This run uses the ASAP7 PDK with modified .lib files. The gates' delay, capacitance and power values were changed, so the results differ from those of the original ASAP7. The other PDK files (.lef, .gds, wire RC) are unchanged.

==> config.mk <==
export PLATFORM = asap7
export DESIGN_NAME = memory_access_unit
export DESIGN_NICKNAME = d
export VERILOG_FILES = /design/src/rtl/memory_access_unit.sv
export SDC_FILE = /design/constraint.sdc
export NUM_CORES = 1
export LEC_CHECK = 0
export CORE_MARGIN = 1.5
export CORE_UTILIZATION = 62
export CORNER = TC
export DETAILED_ROUTE_END_ITERATION = 8
export DONT_BUFFER_PORTS = 1
export PLACE_DENSITY_LB_ADDON = 0.08
export SETUP_SLACK_MARGIN = 30.0
export SLEW_MARGIN = 25
export SYNTH_ARGS = -nofsm -noshare
export SYNTH_HDL_FRONTEND = slang
export SYNTH_SLANG_ARGS = --single-unit
export TC_NLDM_LIB_FILES = /design/modified/asap7sc7p5t_AO_RVT_TT_nldm_211120.lib /design/modified/asap7sc7p5t_INVBUF_RVT_TT_nldm_220122.lib /design/modified/asap7sc7p5t_OA_RVT_TT_nldm_211120.lib /design/modified/asap7sc7p5t_SIMPLE_RVT_TT_nldm_211120.lib /design/modified/asap7sc7p5t_SEQ_RVT_TT_nldm_220123.lib
==> constraint.sdc <==
# times in ps, capacitances in fF
create_clock -name clk -period 180 [get_ports clk]
set_clock_uncertainty 10 [all_clocks]
set_input_delay 9 -clock clk [delete_from_list [all_inputs] [get_ports clk]]
set_output_delay 9 -clock clk [all_outputs]
set_load 0.5 [all_outputs]
==> src/rtl/memory_access_unit.sv <==
// memory_access_unit: executes one load/store at a time against a single-word
// req/ack data memory, then reports completion to the ROB and, for loads,
// writes the result back to the physical register file.

`ifndef ROB_LENGTH
`define ROB_LENGTH 16
`endif
`ifndef NUM_D_REG
`define NUM_D_REG 32
`endif

package mau_pkg;
  typedef enum logic {
    MEM_READ  = 1'b0,
    MEM_WRITE = 1'b1
  } MemOp;
endpackage

module memory_access_unit
  import mau_pkg::*;
#(
  parameter int ROB_AW = $clog2(`ROB_LENGTH),
  parameter int PR_AW  = $clog2(`NUM_D_REG),
  parameter int DATA_W = 8
) (
  input  logic              clk,
  input  logic              n_rst,
  // issue interface
  input  logic              in_valid,
  input  logic [ROB_AW-1:0] in_rob_addr,
  input  MemOp              in_mem_op,
  input  logic [PR_AW-1:0]  in_raw_addr,
  input  logic [PR_AW-1:0]  in_rt_addr,
  output logic              in_ready,
  // register file read ports
  output logic [PR_AW-1:0]  rf_ra_addr,
  output logic [PR_AW-1:0]  rf_rb_addr,
  input  logic [DATA_W-1:0] rf_ra_data,
  input  logic [DATA_W-1:0] rf_rb_data,
  // data memory
  output logic              dm_req,
  output logic              dm_we,
  output logic [DATA_W-1:0] dm_addr,
  output logic [DATA_W-1:0] dm_wdata,
  input  logic              dm_ack,
  input  logic [DATA_W-1:0] dm_rdata,
  // squash
  input  logic              flush,
  // write-back and completion
  output logic              wb_valid,
  output logic [PR_AW-1:0]  wb_reg,
  output logic [DATA_W-1:0] wb_data,
  output logic              done_valid,
  output logic [ROB_AW-1:0] done_rob_addr
);

  typedef enum logic [1:0] {
    IDLE   = 2'd0,
    ACCESS = 2'd1,
    RESP   = 2'd2
  } state_t;

  state_t              state;
  logic                kill;
  MemOp                op_q;
  logic [PR_AW-1:0]    dest_q;
  logic [ROB_AW-1:0]   rob_q;

  logic                dm_req_q;
  logic                dm_we_q;
  logic [DATA_W-1:0]   dm_addr_q;
  logic [DATA_W-1:0]   dm_wdata_q;
  logic                wb_q;
  logic [PR_AW-1:0]    wb_reg_q;
  logic [DATA_W-1:0]   wb_data_q;
  logic                done_q;
  logic [ROB_AW-1:0]   done_rob_q;

  logic                accept;

  // Acceptance is possible whenever the unit is idle or finishing; flush blocks it.
  always_comb begin
    in_ready = ((state == IDLE) || (state == RESP)) && !flush;
    accept   = in_valid && in_ready;
  end

  // Register-file read indices: the address register differs between loads and stores.
  always_comb begin
    rf_ra_addr = (in_mem_op == MEM_READ) ? in_rt_addr : in_raw_addr;
    rf_rb_addr = in_rt_addr;
  end

  // Memory-side and result outputs; RESP strobes are squashed by a same-cycle flush.
  always_comb begin
    dm_req        = dm_req_q;
    dm_we         = dm_we_q;
    dm_addr       = dm_addr_q;
    dm_wdata      = dm_wdata_q;
    wb_valid      = wb_q && !flush;
    wb_reg        = wb_reg_q;
    wb_data       = wb_data_q;
    done_valid    = done_q && !flush;
    done_rob_addr = done_rob_q;
  end

  // Control FSM with registered request and completion outputs.
  always_ff @(posedge clk or negedge n_rst) begin
    if (!n_rst) begin
      state      <= IDLE;
      kill       <= 1'b0;
      op_q       <= MEM_READ;
      dest_q     <= '0;
      rob_q      <= '0;
      dm_req_q   <= 1'b0;
      dm_we_q    <= 1'b0;
      dm_addr_q  <= '0;
      dm_wdata_q <= '0;
      wb_q       <= 1'b0;
      wb_reg_q   <= '0;
      wb_data_q  <= '0;
      done_q     <= 1'b0;
      done_rob_q <= '0;
    end else begin
      case (state)
        IDLE, RESP: begin
          // completion strobes last exactly one cycle
          done_q <= 1'b0;
          wb_q   <= 1'b0;
          if (accept) begin
            state     <= ACCESS;
            rob_q     <= in_rob_addr;
            op_q      <= in_mem_op;
            dest_q    <= in_raw_addr;
            dm_req_q  <= 1'b1;
            dm_we_q   <= (in_mem_op == MEM_WRITE);
            dm_addr_q <= rf_ra_data;
            if (in_mem_op == MEM_WRITE) begin
              dm_wdata_q <= rf_rb_data;
            end
          end else begin
            state <= IDLE;
          end
        end

        ACCESS: begin
          if (dm_ack) begin
            dm_req_q <= 1'b0;
            dm_we_q  <= 1'b0;
            kill     <= 1'b0;
            // a flush arriving with the ack counts as a kill too
            if (kill || flush) begin
              state <= IDLE;
            end else begin
              state      <= RESP;
              done_q     <= 1'b1;
              done_rob_q <= rob_q;
              if (op_q == MEM_READ) begin
                wb_q      <= 1'b1;
                wb_reg_q  <= dest_q;
                wb_data_q <= dm_rdata;
              end
            end
          end else if (flush) begin
            // the request stays up until acked; only the completion is dropped
            kill <= 1'b1;
          end
        end

        default: begin
          state <= IDLE;
        end
      endcase
    end
  end

endmodule

==> asap7_excerpts/config.mk <==
# Some lines of asap7/config.mk
# A value set with ?= is a default, which the design's own settings replace.
export DONT_USE_CELLS          = *x1p*_ASAP7* *xp*_ASAP7*
export DONT_USE_CELLS          += SDF* ICG*
export PLACE_DENSITY ?= 0.60
export MIN_ROUTING_LAYER       ?= M2
export MIN_CLK_ROUTING_LAYER   ?= M4
export MAX_ROUTING_LAYER       ?= M7
==> asap7_excerpts/tech.lef <==
# Some lines of asap7/lef/asap7_tech_1x_201209.lef
LAYER M1
  TYPE ROUTING ;
  DIRECTION VERTICAL ;
  PITCH 0.036 ;
  WIDTH 0.018 ;
END M1
LAYER M2
  TYPE ROUTING ;
  DIRECTION HORIZONTAL ;
  WIDTH 0.018 ;
  PITCH 0.045 0.036 ;
END M2
LAYER M3
  TYPE ROUTING ;
  DIRECTION VERTICAL ;
  PITCH 0.036 ;
  WIDTH 0.018 ;
END M3
LAYER M4
  TYPE ROUTING ;
  DIRECTION HORIZONTAL ;
  PITCH 0.048 ;
  WIDTH 0.024 ;
END M4
LAYER M5
  TYPE ROUTING ;
  DIRECTION VERTICAL ;
  PITCH 0.048 ;
  WIDTH 0.024 ;
END M5
LAYER M6
  TYPE ROUTING ;
  DIRECTION HORIZONTAL ;
  PITCH 0.064 ;
  WIDTH 0.032 ;
END M6
LAYER M7
  TYPE ROUTING ;
  DIRECTION VERTICAL ;
  PITCH 0.064 ;
  WIDTH 0.032 ;
  TYPE ROUTING ;
  DIRECTION VERTICAL ;
END M7
# Some lines of asap7/lef/asap7sc7p5t_28_R_1x_220121a.lef
SITE asap7sc7p5t
  CLASS CORE ;
  SIZE 0.054 BY 0.270 ;
END asap7sc7p5t
==> asap7_excerpts/setRC.tcl <==
# Some lines of asap7/setRC.tcl
# kohm/um and fF/um, for estimates until the routed wires are extracted.
set_layer_rc -layer M2 -resistance 4.62311E-02 -capacitance 1.84542E-01
set_layer_rc -layer M3 -resistance 3.63251E-02 -capacitance 1.53955E-01
set_layer_rc -layer M4 -resistance 2.03083E-02 -capacitance 1.89434E-01
set_layer_rc -layer M5 -resistance 1.93005E-02 -capacitance 1.71593E-01
set_layer_rc -layer M6 -resistance 1.18619E-02 -capacitance 1.76146E-01
set_layer_rc -layer M7 -resistance 1.25311E-02 -capacitance 1.47030E-01
set_wire_rc -signal -resistance 3.23151E-02 -capacitance 1.73323E-01
set_wire_rc -clock -resistance 5.13971E-02 -capacitance 1.44549E-01
==> asap7_excerpts/modified/cells.lib <==
/* modified .lib (not the original values) */
/* Excerpt of the modified library that the flow read. It holds, for a selection of cell families,
   the type with the most total area after synthesis of the first run. Some cells of the worst setup
   path after synthesis of the first run are included. Some of that path's arcs have their delay
   table, with only the index points near the path's slews and loads. Of an arc's conditions, only
   those that set its delay on the path are kept. Further tables are examples, with their first few
   index points only. Units and nominal conditions, the same in each file, are given once.
   Everything else is left out. */
/* /design/modified/asap7sc7p5t_AO_RVT_TT_nldm_211120.lib (modified) */
library (asap7sc7p5t_AO_RVT_TT_nldm_211120) {
  delay_model : table_lookup;
  capacitive_load_unit (1,ff);
  leakage_power_unit : "1pW";
  time_unit : "1ps";
  voltage_unit : "1V";
  nom_voltage : 0.7;
  lu_table_template (delay_template_7x7_x1) {
    variable_1 : input_net_transition;
    variable_2 : total_output_net_capacitance;
  }
  power_lut_template (power_template_7x7_x1) {
    variable_1 : input_transition_time;
    variable_2 : total_output_net_capacitance;
  }
  cell (AO21x1_ASAP7_75t_R) {
    area : 0.08748;
    leakage_power () {
      value : 167.44;
    }
    pin (Y) {
      direction : output;
      function : "(A1 * A2) + (B)";
      timing () {
        related_pin : "B";
        timing_sense : positive_unate;
        timing_type : combinational;
        when : "(!A1 * A2)";
        cell_rise (delay_template_7x7_x1) {
          index_1 ("5, 10");
          index_2 ("0.72, 1.44");
          values ( \
            "7.28824, 8.92313", \
            "8.22274, 9.86081" \
          );
        }
      }
      internal_power () {
        related_pin : "B";
        when : "(!A1 * !A2)";
        rise_power (power_template_7x7_x1) {
          index_1 ("5, 10, 20");
          index_2 ("0.72, 1.44, 2.88");
          values ( \
            "0.158683, 0.165048, 0.170259", \
            "0.152152, 0.158157, 0.163559", \
            "0.145753, 0.150814, 0.157631" \
          );
        }
      }
    }
    pin (A1) {
      direction : input;
      capacitance : 0.556025;
      rise_capacitance : 0.556025;
      fall_capacitance : 0.547479;
    }
    pin (A2) {
      direction : input;
      capacitance : 0.57002;
      rise_capacitance : 0.57002;
      fall_capacitance : 0.56961;
    }
    pin (B) {
      direction : input;
      capacitance : 0.570737;
      rise_capacitance : 0.56451;
      fall_capacitance : 0.570737;
    }
  }
}
/* /design/modified/asap7sc7p5t_INVBUF_RVT_TT_nldm_220122.lib (modified) */
library (asap7sc7p5t_INVBUF_RVT_TT_nldm_211120) {
  lu_table_template (delay_template_7x7_x1) {
    variable_1 : input_net_transition;
    variable_2 : total_output_net_capacitance;
  }
  cell (BUFx2_ASAP7_75t_R) {
    area : 0.0729;
    leakage_power () {
      value : 159.618;
    }
    pin (Y) {
      direction : output;
      function : "A";
    }
    pin (A) {
      direction : input;
      capacitance : 0.683877;
      rise_capacitance : 0.683877;
      fall_capacitance : 0.683814;
    }
  }
  cell (BUFx3_ASAP7_75t_R) {
    area : 0.08748;
    pin (Y) {
      direction : output;
      function : "A";
      timing () {
        related_pin : "A";
        timing_sense : positive_unate;
        timing_type : combinational;
        cell_rise (delay_template_7x7_x1) {
          index_1 ("10, 20");
          index_2 ("5.76, 11.52");
          values ( \
            "21.3496, 28.4459", \
            "24.2649, 31.2851" \
          );
        }
      }
    }
    pin (A) {
      direction : input;
      capacitance : 0.805875;
      rise_capacitance : 0.805875;
      fall_capacitance : 0.805844;
    }
  }
  cell (INVx1_ASAP7_75t_R) {
    area : 0.04374;
    leakage_power () {
      value : 108.968;
    }
    pin (Y) {
      direction : output;
      function : "!A";
    }
    pin (A) {
      direction : input;
      capacitance : 0.551736;
      rise_capacitance : 0.551736;
      fall_capacitance : 0.551486;
    }
  }
  cell (INVx2_ASAP7_75t_R) {
    area : 0.05832;
    pin (Y) {
      direction : output;
      function : "!A";
      timing () {
        related_pin : "A";
        timing_sense : negative_unate;
        timing_type : combinational;
        cell_rise (delay_template_7x7_x1) {
          index_1 ("10, 20, 40");
          index_2 ("1.44, 2.88");
          values ( \
            "8.36214, 11.2993", \
            "11.1814, 14.9674", \
            "15.0176, 20.2843" \
          );
        }
      }
    }
    pin (A) {
      direction : input;
      capacitance : 1.0616;
      rise_capacitance : 1.0616;
      fall_capacitance : 1.06053;
    }
  }
}
/* /design/modified/asap7sc7p5t_OA_RVT_TT_nldm_211120.lib (modified) */
library (asap7sc7p5t_OA_RVT_TT_nldm_211120) {
  lu_table_template (delay_template_7x7_x1) {
    variable_1 : input_net_transition;
    variable_2 : total_output_net_capacitance;
  }
  cell (OA21x2_ASAP7_75t_R) {
    area : 0.10206;
    leakage_power () {
      value : 341.418;
    }
    pin (Y) {
      direction : output;
      function : "(A1 * B) + (A2 * B)";
      timing () {
        related_pin : "A1";
        timing_sense : positive_unate;
        timing_type : combinational;
        cell_rise (delay_template_7x7_x1) {
          index_1 ("5, 10");
          index_2 ("1.44, 2.88, 5.76");
          values ( \
            "15.7762, 18.5345, 23.3221", \
            "16.9137, 19.6702, 24.4518" \
          );
        }
      }
    }
    pin (A1) {
      direction : input;
      capacitance : 0.676714;
      rise_capacitance : 0.667517;
      fall_capacitance : 0.676714;
    }
    pin (A2) {
      direction : input;
      capacitance : 0.713567;
      rise_capacitance : 0.712387;
      fall_capacitance : 0.713567;
    }
    pin (B) {
      direction : input;
      capacitance : 0.698638;
      rise_capacitance : 0.698638;
      fall_capacitance : 0.689435;
    }
  }
}
/* /design/modified/asap7sc7p5t_SIMPLE_RVT_TT_nldm_211120.lib (modified) */
library (asap7sc7p5t_SIMPLE_RVT_TT_nldm_211120) {
  lu_table_template (delay_template_7x7_x1) {
    variable_1 : input_net_transition;
    variable_2 : total_output_net_capacitance;
  }
  power_lut_template (power_template_7x7_x1) {
    variable_1 : input_transition_time;
    variable_2 : total_output_net_capacitance;
  }
  cell (AND3x1_ASAP7_75t_R) {
    area : 0.08748;
    leakage_power () {
      value : 229.733;
    }
    pin (Y) {
      direction : output;
      function : "(A * B * C)";
      timing () {
        related_pin : "B";
        timing_sense : positive_unate;
        timing_type : combinational;
        cell_rise (delay_template_7x7_x1) {
          index_1 ("10, 20, 40");
          index_2 ("0.72, 1.44");
          values ( \
            "14.2191, 16.4251", \
            "15.5535, 17.747", \
            "17.8509, 20.1195" \
          );
        }
      }
      internal_power () {
        related_pin : "C";
        rise_power (power_template_7x7_x1) {
          index_1 ("5, 10");
          index_2 ("0.72, 1.44");
          values ( \
            "0.105765, 0.110378", \
            "0.102287, 0.106689" \
          );
        }
      }
    }
    pin (A) {
      direction : input;
      capacitance : 0.60155;
      rise_capacitance : 0.600884;
      fall_capacitance : 0.60155;
    }
    pin (B) {
      direction : input;
      capacitance : 0.564075;
      rise_capacitance : 0.564075;
      fall_capacitance : 0.551923;
    }
    pin (C) {
      direction : input;
      capacitance : 0.563336;
      rise_capacitance : 0.563336;
      fall_capacitance : 0.550063;
    }
  }
  cell (AND3x4_ASAP7_75t_R) {
    area : 0.20412;
    pin (Y) {
      direction : output;
      function : "(A * B * C)";
      timing () {
        related_pin : "B";
        timing_sense : positive_unate;
        timing_type : combinational;
        cell_rise (delay_template_7x7_x1) {
          index_1 ("5, 10, 20");
          index_2 ("2.88, 5.76, 11.52");
          values ( \
            "15.9997, 18.4933, 22.6325", \
            "16.8476, 19.3427, 23.4825", \
            "18.334, 20.8197, 24.9602" \
          );
        }
      }
    }
    pin (A) {
      direction : input;
      capacitance : 1.01481;
      rise_capacitance : 1.01336;
      fall_capacitance : 1.01481;
    }
    pin (B) {
      direction : input;
      capacitance : 0.9719;
      rise_capacitance : 0.9719;
      fall_capacitance : 0.934699;
    }
    pin (C) {
      direction : input;
      capacitance : 1.00449;
      rise_capacitance : 1.00449;
      fall_capacitance : 0.966206;
    }
  }
  cell (NAND2x1_ASAP7_75t_R) {
    area : 0.08748;
    leakage_power () {
      value : 135.941;
    }
    pin (Y) {
      direction : output;
      function : "(!A) + (!B)";
      timing () {
        related_pin : "A";
        timing_sense : negative_unate;
        timing_type : combinational;
        cell_rise (delay_template_7x7_x1) {
          index_1 ("5, 10, 20");
          index_2 ("0.72, 1.44");
          values ( \
            "8.92431, 11.4735", \
            "10.3995, 13.0324", \
            "13.5456, 16.1289" \
          );
        }
      }
    }
    pin (A) {
      direction : input;
      capacitance : 0.970379;
      rise_capacitance : 0.970379;
      fall_capacitance : 0.934892;
    }
    pin (B) {
      direction : input;
      capacitance : 0.970524;
      rise_capacitance : 0.969066;
      fall_capacitance : 0.970524;
    }
  }
  cell (NOR2x1_ASAP7_75t_R) {
    area : 0.08748;
    leakage_power () {
      value : 198.592;
    }
    pin (Y) {
      direction : output;
      function : "(!A * !B)";
      timing () {
        related_pin : "A";
        timing_sense : negative_unate;
        timing_type : combinational;
        cell_rise (delay_template_7x7_x1) {
          index_1 ("5, 10, 20");
          index_2 ("0.72, 1.44, 2.88");
          values ( \
            "7.31197, 9.52236, 13.8769", \
            "8.49657, 10.7244, 15.1015", \
            "10.3774, 12.8564, 17.257" \
          );
        }
      }
    }
    pin (A) {
      direction : input;
      capacitance : 1.02139;
      rise_capacitance : 0.983018;
      fall_capacitance : 1.02139;
    }
    pin (B) {
      direction : input;
      capacitance : 1.03752;
      rise_capacitance : 1.03752;
      fall_capacitance : 1.035;
    }
  }
  cell (OR3x1_ASAP7_75t_R) {
    area : 0.08748;
    leakage_power () {
      value : 125.459;
    }
    pin (Y) {
      direction : output;
      function : "(A) + (B) + (C)";
      timing () {
        related_pin : "A";
        timing_sense : positive_unate;
        timing_type : combinational;
        cell_rise (delay_template_7x7_x1) {
          index_1 ("5, 10, 20");
          index_2 ("0.72, 1.44, 2.88");
          values ( \
            "9.31329, 11.4555, 15.5265", \
            "10.4863, 12.6244, 16.7019", \
            "12.4988, 14.6421, 18.724" \
          );
        }
      }
    }
    pin (A) {
      direction : input;
      capacitance : 0.526443;
      rise_capacitance : 0.526443;
      fall_capacitance : 0.524577;
    }
    pin (B) {
      direction : input;
      capacitance : 0.492225;
      rise_capacitance : 0.482151;
      fall_capacitance : 0.492225;
    }
    pin (C) {
      direction : input;
      capacitance : 0.49248;
      rise_capacitance : 0.481466;
      fall_capacitance : 0.49248;
    }
  }
  cell (TIEHIx1_ASAP7_75t_R) {
    area : 0.04374;
    leakage_power () {
      value : 1.86765;
    }
    pin (H) {
      direction : output;
      function : "1";
    }
  }
}
/* /design/modified/asap7sc7p5t_SEQ_RVT_TT_nldm_220123.lib (modified) */
library (asap7sc7p5t_SEQ_RVT_TT_nldm_220123) {
  lu_table_template (delay_template_7x7) {
    variable_1 : input_net_transition;
    variable_2 : total_output_net_capacitance;
  }
  power_lut_template (passive_power_template_7x1) {
    variable_1 : input_transition_time;
  }
  cell (DFFASRHQNx1_ASAP7_75t_R) {
    area : 0.37908;
    leakage_power () {
      value : 605.966;
    }
    pin (QN) {
      direction : output;
      function : "IQN";
      timing () {
        related_pin : "CLK";
        timing_sense : non_unate;
        timing_type : rising_edge;
        cell_fall (delay_template_7x7) {
          index_1 ("5, 10, 20");
          index_2 ("1.44, 2.88, 5.76, 11.52");
          values ( \
            "43.0184, 49.7399, 59.6775, 75.6724", \
            "44.2948, 51.0196, 60.9571, 76.9556", \
            "46.7805, 53.5066, 63.4459, 79.4457" \
          );
        }
      }
    }
    pin (CLK) {
      direction : input;
      capacitance : 0.509189;
      rise_capacitance : 0.509189;
      fall_capacitance : 0.507206;
      internal_power () {
        when : "(!D * !RESETN * !SETN * !QN)";
        rise_power (passive_power_template_7x1) {
          index_1 ("5, 10");
          values ( \
            "0.320417, 0.31693" \
          );
        }
      }
    }
    pin (D) {
      direction : input;
      capacitance : 0.617847;
      rise_capacitance : 0.617847;
      fall_capacitance : 0.614631;
    }
    pin (RESETN) {
      direction : input;
      capacitance : 0.813769;
      rise_capacitance : 0.813769;
      fall_capacitance : 0.811056;
    }
    pin (SETN) {
      direction : input;
      capacitance : 1.1874;
      rise_capacitance : 1.18496;
      fall_capacitance : 1.1874;
    }
    ff (IQN,IQNN) {
      clear : "!SETN";
      clocked_on : "CLK";
      next_state : "!D";
      preset : "!RESETN";
    }
  }
}
# results with the modified .lib
Cells and area after synthesis of the first run, for the excerpt's cell types
Instances and area: DFFASRHQNx1 (count 50, area of all instances 18.954 um^2); AO21x1 (count 32, area of all instances 2.799 um^2); AND3x1 (count 21, area of all instances 1.837 um^2); INVx1 (count 38, area of all instances 1.662 um^2); NOR2x1 (count 11, area of all instances 0.962 um^2); AND3x4 (count 3, area of all instances 0.612 um^2); BUFx2 (count 8, area of all instances 0.583 um^2); NAND2x1 (count 5, area of all instances 0.437 um^2); OA21x2 (count 4, area of all instances 0.408 um^2); BUFx3 (count 2, area of all instances 0.175 um^2); INVx2 (count 2, area of all instances 0.117 um^2); OR3x1 (count 1, area of all instances 0.087 um^2); TIEHIx1 (count 1, area of all instances 0.044 um^2); other types (10) (count 41, area of all instances 4.476 um^2); total (count 219, area of all instances 33.155 um^2).

Worst setup path after synthesis of the first run, arc by arc
No wires, ideal clock.

Path type: reg-to-reg. Launch clock arrival: 0.0 ps.

Arcs: DFFASRHQNx1 (pins CLK to QN, edge in and out rise to fall, input slew 0.0 ps, load 3.89 fF, cell delay 52.0 ps); INVx2 (pins A to Y, edge in and out fall to rise, input slew 33.0 ps, load 2.54 fF, cell delay 17.3 ps); AND3x4 (pins B to Y, edge in and out rise to rise, input slew 19.7 ps, load 5.99 fF, cell delay 20.9 ps); BUFx3 (pins A to Y, edge in and out rise to rise, input slew 12.7 ps, load 6.81 fF, cell delay 23.4 ps); AND3x1 (pins B to Y, edge in and out rise to rise, input slew 21.6 ps, load 0.56 fF, cell delay 15.3 ps); AO21x1 (pins B to Y, edge in and out rise to rise, input slew 6.9 ps, load 0.62 fF, cell delay 7.4 ps).

Data arrival time: 136.3 ps. Data required time: 156.5 ps. Slack: 20.2 ps.

# results with the modified .lib
==> impl_metrics.yaml, run 1 <==
run_status:
  status: "complete, no violations"
final_layout:
  nets: 477
  syn_to_final_growth_pct: 49.9
  fin_area_um2: 49.7
  drive_gt1_share_pct: 49.5
  antenna_cells: 0
  utilization_pct: 97.1
  fillers: 74
  instances_no_fill: 486
power:
  ir_drop_v: 0.00638
  p_per_area_nw_per_um2: 23100
  power_leakage_nw: 57.7
worst_setup_path:
  cp-start-kind: "flip-flop"
  rr_endpoint: "rob_q[2]"
  timing.rr.start: "state[0]"
  cp.required_ps: 212
  cp_max_fo: 10
  critPathCaptureType: "flip-flop"
  crit_type: "flip-flop to flip-flop"
  crit_buf_inv: 2
  arrival_ps: 210
  r2r_slack_ps: 2
  crit_family: "flip-flops"
  reg2reg_depth: 5
  crit_slowest_cell: "DFFASRHQNx1"
  crit_chain: "BUFx3 > AND3x4 > BUFx6f > NOR2x1 > AO21x1"
  max_stage_delay_ps: 59
routing:
  routedWlPerCell_um: 2.52
  via_per_inst: 6.79
  dr.pass1.iters: 4
  finalWirelength_um: 1220
  postRouteAntennaNets: 0
  drt_iter0_drc: 101
  drcViolationCount: 0
  via_count: 3298
min_path:
  hold_path.class: "input pin to async pin"
timing:
  finalCritPeriodShare_pct: 98.7
  holdWs_ps: 1.54
  worst_pin_slew_ps: 218
  slew_headroom_pct: 31.9
  hold_viol: 0
  slew_viol_final: 0
  fin_setup_tns_ps: 0
  fmax_mhz: 5630
  rsz0062_at_grt: "yes"
  period_minus_slack_ps: 178
  setup_viol: 0
grt:
  grt_max_degree: 51
  groute.usage.overall_pct: 9.06
  grt_pass1_vias: 2464
  grt_pass1_wl_um: 1240
  grt_overflow: 0
clock_tree:
  clock_path_buffers: 2
  ctsHtreeMaxLevel: 2
  clock-sinks: 50
  cts-root-buf: "BUFx2"
  numCtsBuffers: 5
  cts_tree: "built"
  clk_latency_ps: 56
  clkSlewWorstSetupHoldPaths_ps: 44
synthesis:
  synth_top_cell_area_share_pct: 57.2
  synth-seq-area-share_pct: 57.2
  yosys.area.top_type: "DFFASRHQNx1"
  ys.flop_type: "DFFASRHQNx1"
  yosys-top-cells-area: "DFFASRHQNx1 57%, AO21x1 8.4%, AND3x1 5.5%, INVx1 5.0%, AND2x2 4.0%"
  synth.avg_cell_area_um2: 0.151
  synth_seq_cells: 50
  ys_warn_count: 1
  syn-cell-area_um2: 33.2
  synth_most_common_cell: "DFFASRHQNx1"
  ys_types: 23
  ys_async_sr_fraction_pct: 100
  syn_inst: 219
  synth_commonest_cells: "50 x DFFASRHQNx1, 38 x INVx1, 32 x AO21x1"
floorplanning:
  chipHeight_um: 10.3
  dieArea_um2: 106
  initial_core_util_pct: 64.8
  ios: 92
  placement_rows: 26
  core_area_um2: 51.2
  die_w_um: 10.3
run:
  maxCapViolations: 0
placed_design:
  portBuffers: 0
  dpl_cell_area_um2: 35.5
  dpl.cell_count: 307
  dp_hpwl_um: 470
  place.gp.congestion: 0.496
worst register-to-register path, delay by kind of cell (launching register included):
family	cells	stage delay (ps)
AOI/OAI and AO/OA	1	8
buffers and inverters	2	53
DFF	1	59
and+or+nand+nor	2	34
layer usage:
metal | GRT usage (%) | part of all wire [%] | vias to the layer above | wire length (um)
M2 | 17.5 | 23 | 1669 | 283
M1 | - | - | 1071 | -
M4 | 4.80 | 18 | 92 | 215
M6 | 0 | 0 | 0 | 0
M3 | 18.5 | 52 | 464 | 635
M7 | 0 | 0 | - | 0
M5 | 3.62 | 7.2 | 2 | 88
what timing repair did:
item | in CTS | in global routing
pin swaps | 4 | 9
endpoints found under the setup margin | 45 | 43
hold endpoints to repair | 100 | 36
setup buffers | 2 | 4
hold buffers | 102 | 57
gates cloned | 5 | 1
resized for setup | 5 | 13
cell type report:
cell class | instances | area (um2) | area share (%)
tie | 50 | 2.19 | 4.40
clock buffer | 6 | 0.510 | 1.03
inverter | 41 | 1.91 | 3.84
tap | 52 | 1.52 | 3.05
multi-input combinational | 119 | 12.1 | 24.4
timing repair buffer | 166 | 12.4 | 24.9
sequential | 50 | 19.0 | 38.1
clock inverter | 2 | 0.102 | 0.205
power by group:
group | internal, mW | switching (mW)
clock | 0.0757 | 0.114
sequential | 0.504 | 0.0578
combinational | 0.227 | 0.170
total | 0.807 | 0.341
worst max-delay path by stage:
| stage | start | cells after the start | slack [ps] | endpoint |
|---|---|---|---|---|
| after detailed placement | state[0] | 3 | 16 | done_rob_addr[2] |
| after floorplan | state[0] | 5 | 24 | wb_q |
| final | state[0] | 5 | 2 | rob_q[2] |
| after CTS | state[0] | 2 | 13 | in_ready |
| after global placement | state[0] | 3 | 18 | done_rob_addr[3] |
| after global routing | state[0] | 5 | 6 | dm_wdata[5] |
kinds of logic after synthesis:
logic type	after synthesis	share of synthesized area, %
AND/OR/NAND/NOR	60	17.5
buffers and inverters	55	9.89
AO/OA/AOI/OAI	53	15.3
flip-flops	50	57.2
other	1	0.132
cells in the final DEF (no fill, tap or decap), types with 2 or more instances in the layout:
master and count:
TIEHIx1 50, AO21x2 8, BUFx6f 4, OAI21x1 3, AO21x1 32, AND3x2 3, AND3x1 21, NAND2x1 5
AND3x4 3, NOR2x1 11, INVx1 39, DFFASRHQNx1 50, NAND2x2 5, AND2x2 9, INVx2 2, OA21x2 4
BUFx3 5, AOI21x1 6, BUFx2 163, AND2x4 6
per-stage QoR:
step           setup WS [ps]  power [mW]
5_1_grt                 6.20        1.17
4_1_cts                 13.1        1.07
3_3_place_gp            18.0       0.811
2_1_floorplan           23.7       0.798
3_5_place_dp            15.7       0.817
6_report                2.36        1.15
No activity file was read; power rests on OpenSTA's default activity.
==> inputs of run 2 (changes only) <==
- GPL_TIMING_DRIVEN: not set -> 0
- RECOVER_POWER: not set -> 25
# results with the modified .lib
==> run 2 against run 1 <==
  * Sequential share of layout area is 0.46 points lower
  * Non-clock buffer count increased by 10
  * Total power is 1.5% lower
  * Final area up 1.2%
  * Maximum frequency is 0.13% higher
  * Core utilization rose by 1.2 points
  * Final cell count is 0.82% higher
  * Worst hold slack better by 1.3 ps
  * Die area unchanged
  * Combinational power is 3% higher
  * Sequential cell count unchanged
==> impl_metrics.yaml, run 2 (synthesis results as in run 1) <==
run_status:
  status: "complete, no violations"
timing:
  fin_ws_ps: 2.60
  hold_viol: 0
  slew_viol_final: 0
  fmax_mhz: 5640
  worst_pin_slew_ps: 220
  fin_setup_tns_ps: 0
  rsz0062_at_grt: "yes"
  holdWs_ps: 2.82
  finalCritPeriodShare_pct: 98.6
  setup_viol: 0
  slew_headroom_pct: 31.1
  period_minus_slack_ps: 177
floorplanning:
  chipHeight_um: 10.3
  initial_core_util_pct: 64.8
  ios: 92
  dieArea_um2: 106
  placement_rows: 26
  die_w_um: 10.3
  core_area_um2: 51.2
routing:
  finalWirelength_um: 1290
  via_per_inst: 6.99
  dr.pass1.iters: 4
  drt_iter0_drc: 93
  postRouteAntennaNets: 0
  via_count: 3425
  routedWlPerCell_um: 2.63
  drcViolationCount: 0
clock_tree:
  numCtsBuffers: 5
  clock-sinks: 50
  ctsHtreeMaxLevel: 2
  clock_path_buffers: 2
  cts-root-buf: "BUFx2"
  cts_tree: "built"
  clkSlewWorstSetupHoldPaths_ps: 42
  clk_latency_ps: 56
placed_design:
  dp_hpwl_um: 490
  portBuffers: 0
  post-place-ws_ps: 13.1
  place.gp.congestion: 0.504
worst_setup_path:
  cp_max_fo: 8
  critPathCaptureType: "flip-flop"
  crit_type: "flip-flop to flip-flop"
  crit_chain: "INVx2 > AND3x4 > NAND2x2 > BUFx6f > AOI21x1"
  timing.rr.start: "state[0]"
  crit_family: "flip-flops"
  cp-start-kind: "flip-flop"
  r2r_slack_ps: 3
  crit_slowest_cell: "DFFASRHQNx1"
  timing.critical_path.to: "wb_reg[3]"
  arrival_ps: 208
  cp.depth: 5
  reg2reg_depth: 5
  max_stage_delay_ps: 63
  rr_endpoint: "wb_reg[3]"
  startpoint: "state[0]"
  cp.required_ps: 211
  crit_buf_inv: 2
grt:
  grt_overflow: 0
  groute.usage.overall_pct: 9.65
  grt_max_degree: 51
  grt_pass1_vias: 2532
  grt_pass1_wl_um: 1310
final_layout:
  final_common_cell: "BUFx2"
  nets: 483
  mostFrequentLayoutCells: "168 x BUFx2, 50 x DFFASRHQNx1, 50 x TIEHIx1"
  utilization_pct: 98.3
  antenna_cells: 0
  fillers: 43
  syn_to_final_growth_pct: 51.7
  drive_gt1_share_pct: 50.5
power:
  ir_drop_v: 0.00741
  p_per_area_nw_per_um2: 22500
  total_power_mw: 1.13
  power_leakage_nw: 59.6
min_path:
  hold_path.class: "input pin to async pin"
run:
  maxCapViolations: 0
## run 2: stage by stage
step	area [um2]	std cells
2_1_floorplan	35.4	268
3_3_place_gp	36.9	320
3_5_place_dp	36.9	320
4_1_cts	46.0	434
5_1_grt	50.3	490
6_report	50.3	490
## run 2: worst reg2reg max path: stages, from the launching register on
cell and delay, ps:
DFFASRHQNx1 63, INVx2 23, AND3x4 24, NAND2x2 15, BUFx6f 21, AOI21x1 8
## run 2: worst min path at each step
stage | slack (ps) | depth (start not counted) | endpoint
finish | 3 | 2 | rob_q[0]
global route | 6 | 5 | dm_wdata[3]
CTS | -37 | 3 | dm_addr[5]
detailed placement | -15 | 0 | rob_q[3]
global placement | -15 | 0 | rob_q[3]
floorplan | -17 | 0 | dest_q[0]
## run 2: report_power, final
part	internal, mW	switching [mW]	total, mW
sequential	0.504	0.0601	0.564
clock	0.0503	0.109	0.159
combinational	0.237	0.171	0.408
## run 2: final cells by class
cell class / count / area [um2] / share of cell area, %
Sequential cell: 50 / 19.0 / 37.7
Timing Repair Buffer: 162 / 12.2 / 24.3
Multi-Input combinational cell: 114 / 11.2 / 22.3
Tie cell: 50 / 2.19 / 4.35
Inverter: 41 / 1.94 / 3.86
Buffer: 14 / 1.74 / 3.45
Tap cell: 52 / 1.52 / 3.01
Clock buffer: 5 / 0.365 / 0.725
Timing Repair inverter: 1 / 0.146 / 0.290
Clock inverter: 1 / 0.0583 / 0.116
## run 2: routing by layer
layer / global-route usage, % / wire [um] / up-vias
M5: 3.12 / 87 / 0
M6: 0 / 0 / 0
M1: - / - / 1070
M2: 18.1 / 287 / 1689
M7: 0 / 0 / -
M3: 20.3 / 657 / 576
M4: 5.54 / 258 / 90
## run 2: repair_timing
| action | CTS | global route |
|---|---|---|
| setup buffers | 2 | 0 |
| resized for setup | 14 | 9 |
| hold endpoints to repair | 100 | 34 |
| endpoints found under the setup margin | 46 | 50 |
| pin swaps | 8 | 14 |
| hold buffers | 101 | 55 |
| cloned | 5 | 1 |
==> inputs of run 3 (changes only) <==
- REMOVE_ABC_BUFFERS: not set -> 1
# results with the modified .lib
==> run 3 against run 2 <==
  * Clock power barely moved
  * Non-clock buffer count fell by 5
  * Maximum frequency rose by 5.2%
  * Setup slack improved by 8.7 ps
  * Critical endpoint is now dm_wdata[6]
  * Die area did not move
  * The flow now finishes with violations (negative hold slack)
  * Critical path depth fell by 1
  * Global-route usage rose by 0.35 points
  * First-iteration DRC count rose by 4.3%
  * Core utilization fell by 0.085 points
  * Sequential power barely moved
  * Sequential cell count did not move
==> impl_metrics.yaml, run 3 (synthesis results as in run 1) <==
routing:
  routedWlPerCell_um: 2.58
  wl_m4_um: 236
  finalWirelength_um: 1260
  via_count: 3473
  postRouteAntennaNets: 0
  route.m3.wl_um: 632
  drcViolationCount: 0
  via_per_inst: 7.10
  drt_iter0_drc: 97
  dr.pass1.iters: 5
  wl_m2_um: 298
worst_setup_path:
  crit_buf_inv: 1
  crit_chain: "BUFx3 > AND3x2 > AND3x1 > AO21x2"
  crit_family: "simple AND/OR/NAND/NOR gates"
  crit_slowest_cell: "DFFASRHQNx1"
  arrival_ps: 202
  critPathCaptureType: "flip-flop"
  cp-start-kind: "flip-flop"
  max_stage_delay_ps: 54
  crit_type: "flip-flop to flip-flop"
  cp.required_ps: 213
  cp_max_fo: 20
timing:
  fin_setup_tns_ps: 0
  slew_headroom_pct: 32.1
  slew_viol_final: 0
  worst_pin_slew_ps: 217
  fmax_mhz: 5930
  finalCritPeriodShare_pct: 93.7
  period_minus_slack_ps: 169
  setup_viol: 0
  rsz0062_at_grt: "yes"
  hold_viol: 1
  holdWs_ps: -2.97
final_layout:
  fin_area_um2: 50.3
  utilization_pct: 98.2
  mostFrequentLayoutCells: "162 x BUFx2, 50 x DFFASRHQNx1, 50 x TIEHIx1"
  drive_gt1_share_pct: 50.1
  final_common_cell: "BUFx2"
  nets: 481
  fillers: 48
  antenna_cells: 0
  syn_to_final_growth_pct: 51.6
run_status:
  status: "finished, violations left"
  failed_checks: "negative hold slack"
floorplanning:
  core_area_um2: 51.2
  chipHeight_um: 10.3
  dieArea_um2: 106
  placement_rows: 26
  ios: 92
  initial_core_util_pct: 64.8
  die_w_um: 10.3
run:
  maxCapViolations: 0
grt:
  grt_pass1_wl_um: 1370
  groute.usage.overall_pct: 10.0
  grt_pass1_vias: 2625
  use_m4_pct: 5.25
  use_m2_pct: 19.8
  grt_overflow: 0
  grt_max_degree: 51
  use_m3_pct: 20.2
  busiest_layer: "M3"
power:
  p_per_area_nw_per_um2: 22600
  total_power_mw: 1.13
  power_leakage_nw: 58.6
  ir_drop_v: 0.00622
placed_design:
  portBuffers: 0
  place.gp.congestion: 0.547
  dp_hpwl_um: 442
  dpl_cell_area_um2: 35.4
clock_tree:
  cts_tree: "built"
  clk_latency_ps: 56
  cts-root-buf: "BUFx2"
  clock_path_buffers: 2
  clkSlewWorstSetupHoldPaths_ps: 43
  numCtsBuffers: 5
  clock-sinks: 50
  ctsHtreeMaxLevel: 2
min_path:
  hold_path.class: "input pin to flip-flop"
==> run 3: changes by cell type in the layout (fill, tap and decap cells not counted), sizes merged <==
cell / before / now
NAND2: 9 / 10
AND3: 24 / 26
AND5: 1 / 2
BUF: 181 / 176
==> run 3: layout make-up <==
cell class / count / area [um2] / share of cell area, %
flip-flops and latches: 50 / 19.0 / 37.7
repair buffers: 171 / 13.3 / 26.4
multi-input cells: 118 / 12.0 / 23.8
tie cells: 50 / 2.19 / 4.35
inverters: 41 / 1.94 / 3.86
well taps: 52 / 1.52 / 3.02
clock buffers: 5 / 0.365 / 0.725
clock inverters: 2 / 0.0875 / 0.174
==> run 3: layer usage <==
metal	up-vias	share of wire, %
M4	111	19
M3	560	50
M5	2	7.4
M7	-	0
M1	1076	-
M2	1724	24
M6	0	0
==> run 3: per-stage QoR <==
stage	instances	setup WS (ps)
floorplan	254	23.3
global placement	306	15.2
detailed placement	306	12.8
CTS	431	16.7
global route	489	8.24
finish	489	11.3
==> run 3: tightest hold or removal path, stage by stage <==
cell and delay [ps]:
BUFx2 14, BUFx2 16, BUFx2 16, BUFx2 16
AO21x1 11
==> run 3: worst paths after layout <==
kind | slack, ps | end | depth (start not counted) | from
min in group asynchronous | 10 | rob_q[2] | 2 | n_rst
hold reg to reg | 27 | wb_reg[2] | 1 | wb_reg[2]
max in group asynchronous | 112 | dest_q[1] | 2 | n_rst
setup reg to reg | 11 | dm_wdata[6] | 4 | state[0]
setup / recovery | 11 | dm_wdata[6] | 4 | state[0]
hold / removal | -3 | rob_q[3] | 5 | in_rob_addr[3]
==> run 3: timing repair <==
item,in CTS,in global routing
setup buffers,10,3
resized for setup,14,8
gates cloned,6,0
pin swaps,8,16
endpoints found under the setup margin,39,45
hold buffers,102,55
endpoints found under the hold margin,100,35
==> run 3: power breakdown <==
group          leakage [nW]  switching (mW)  internal [mW]
sequential             17.9          0.0590          0.504
combinational          40.2           0.170          0.239
clock                 0.508           0.111         0.0511
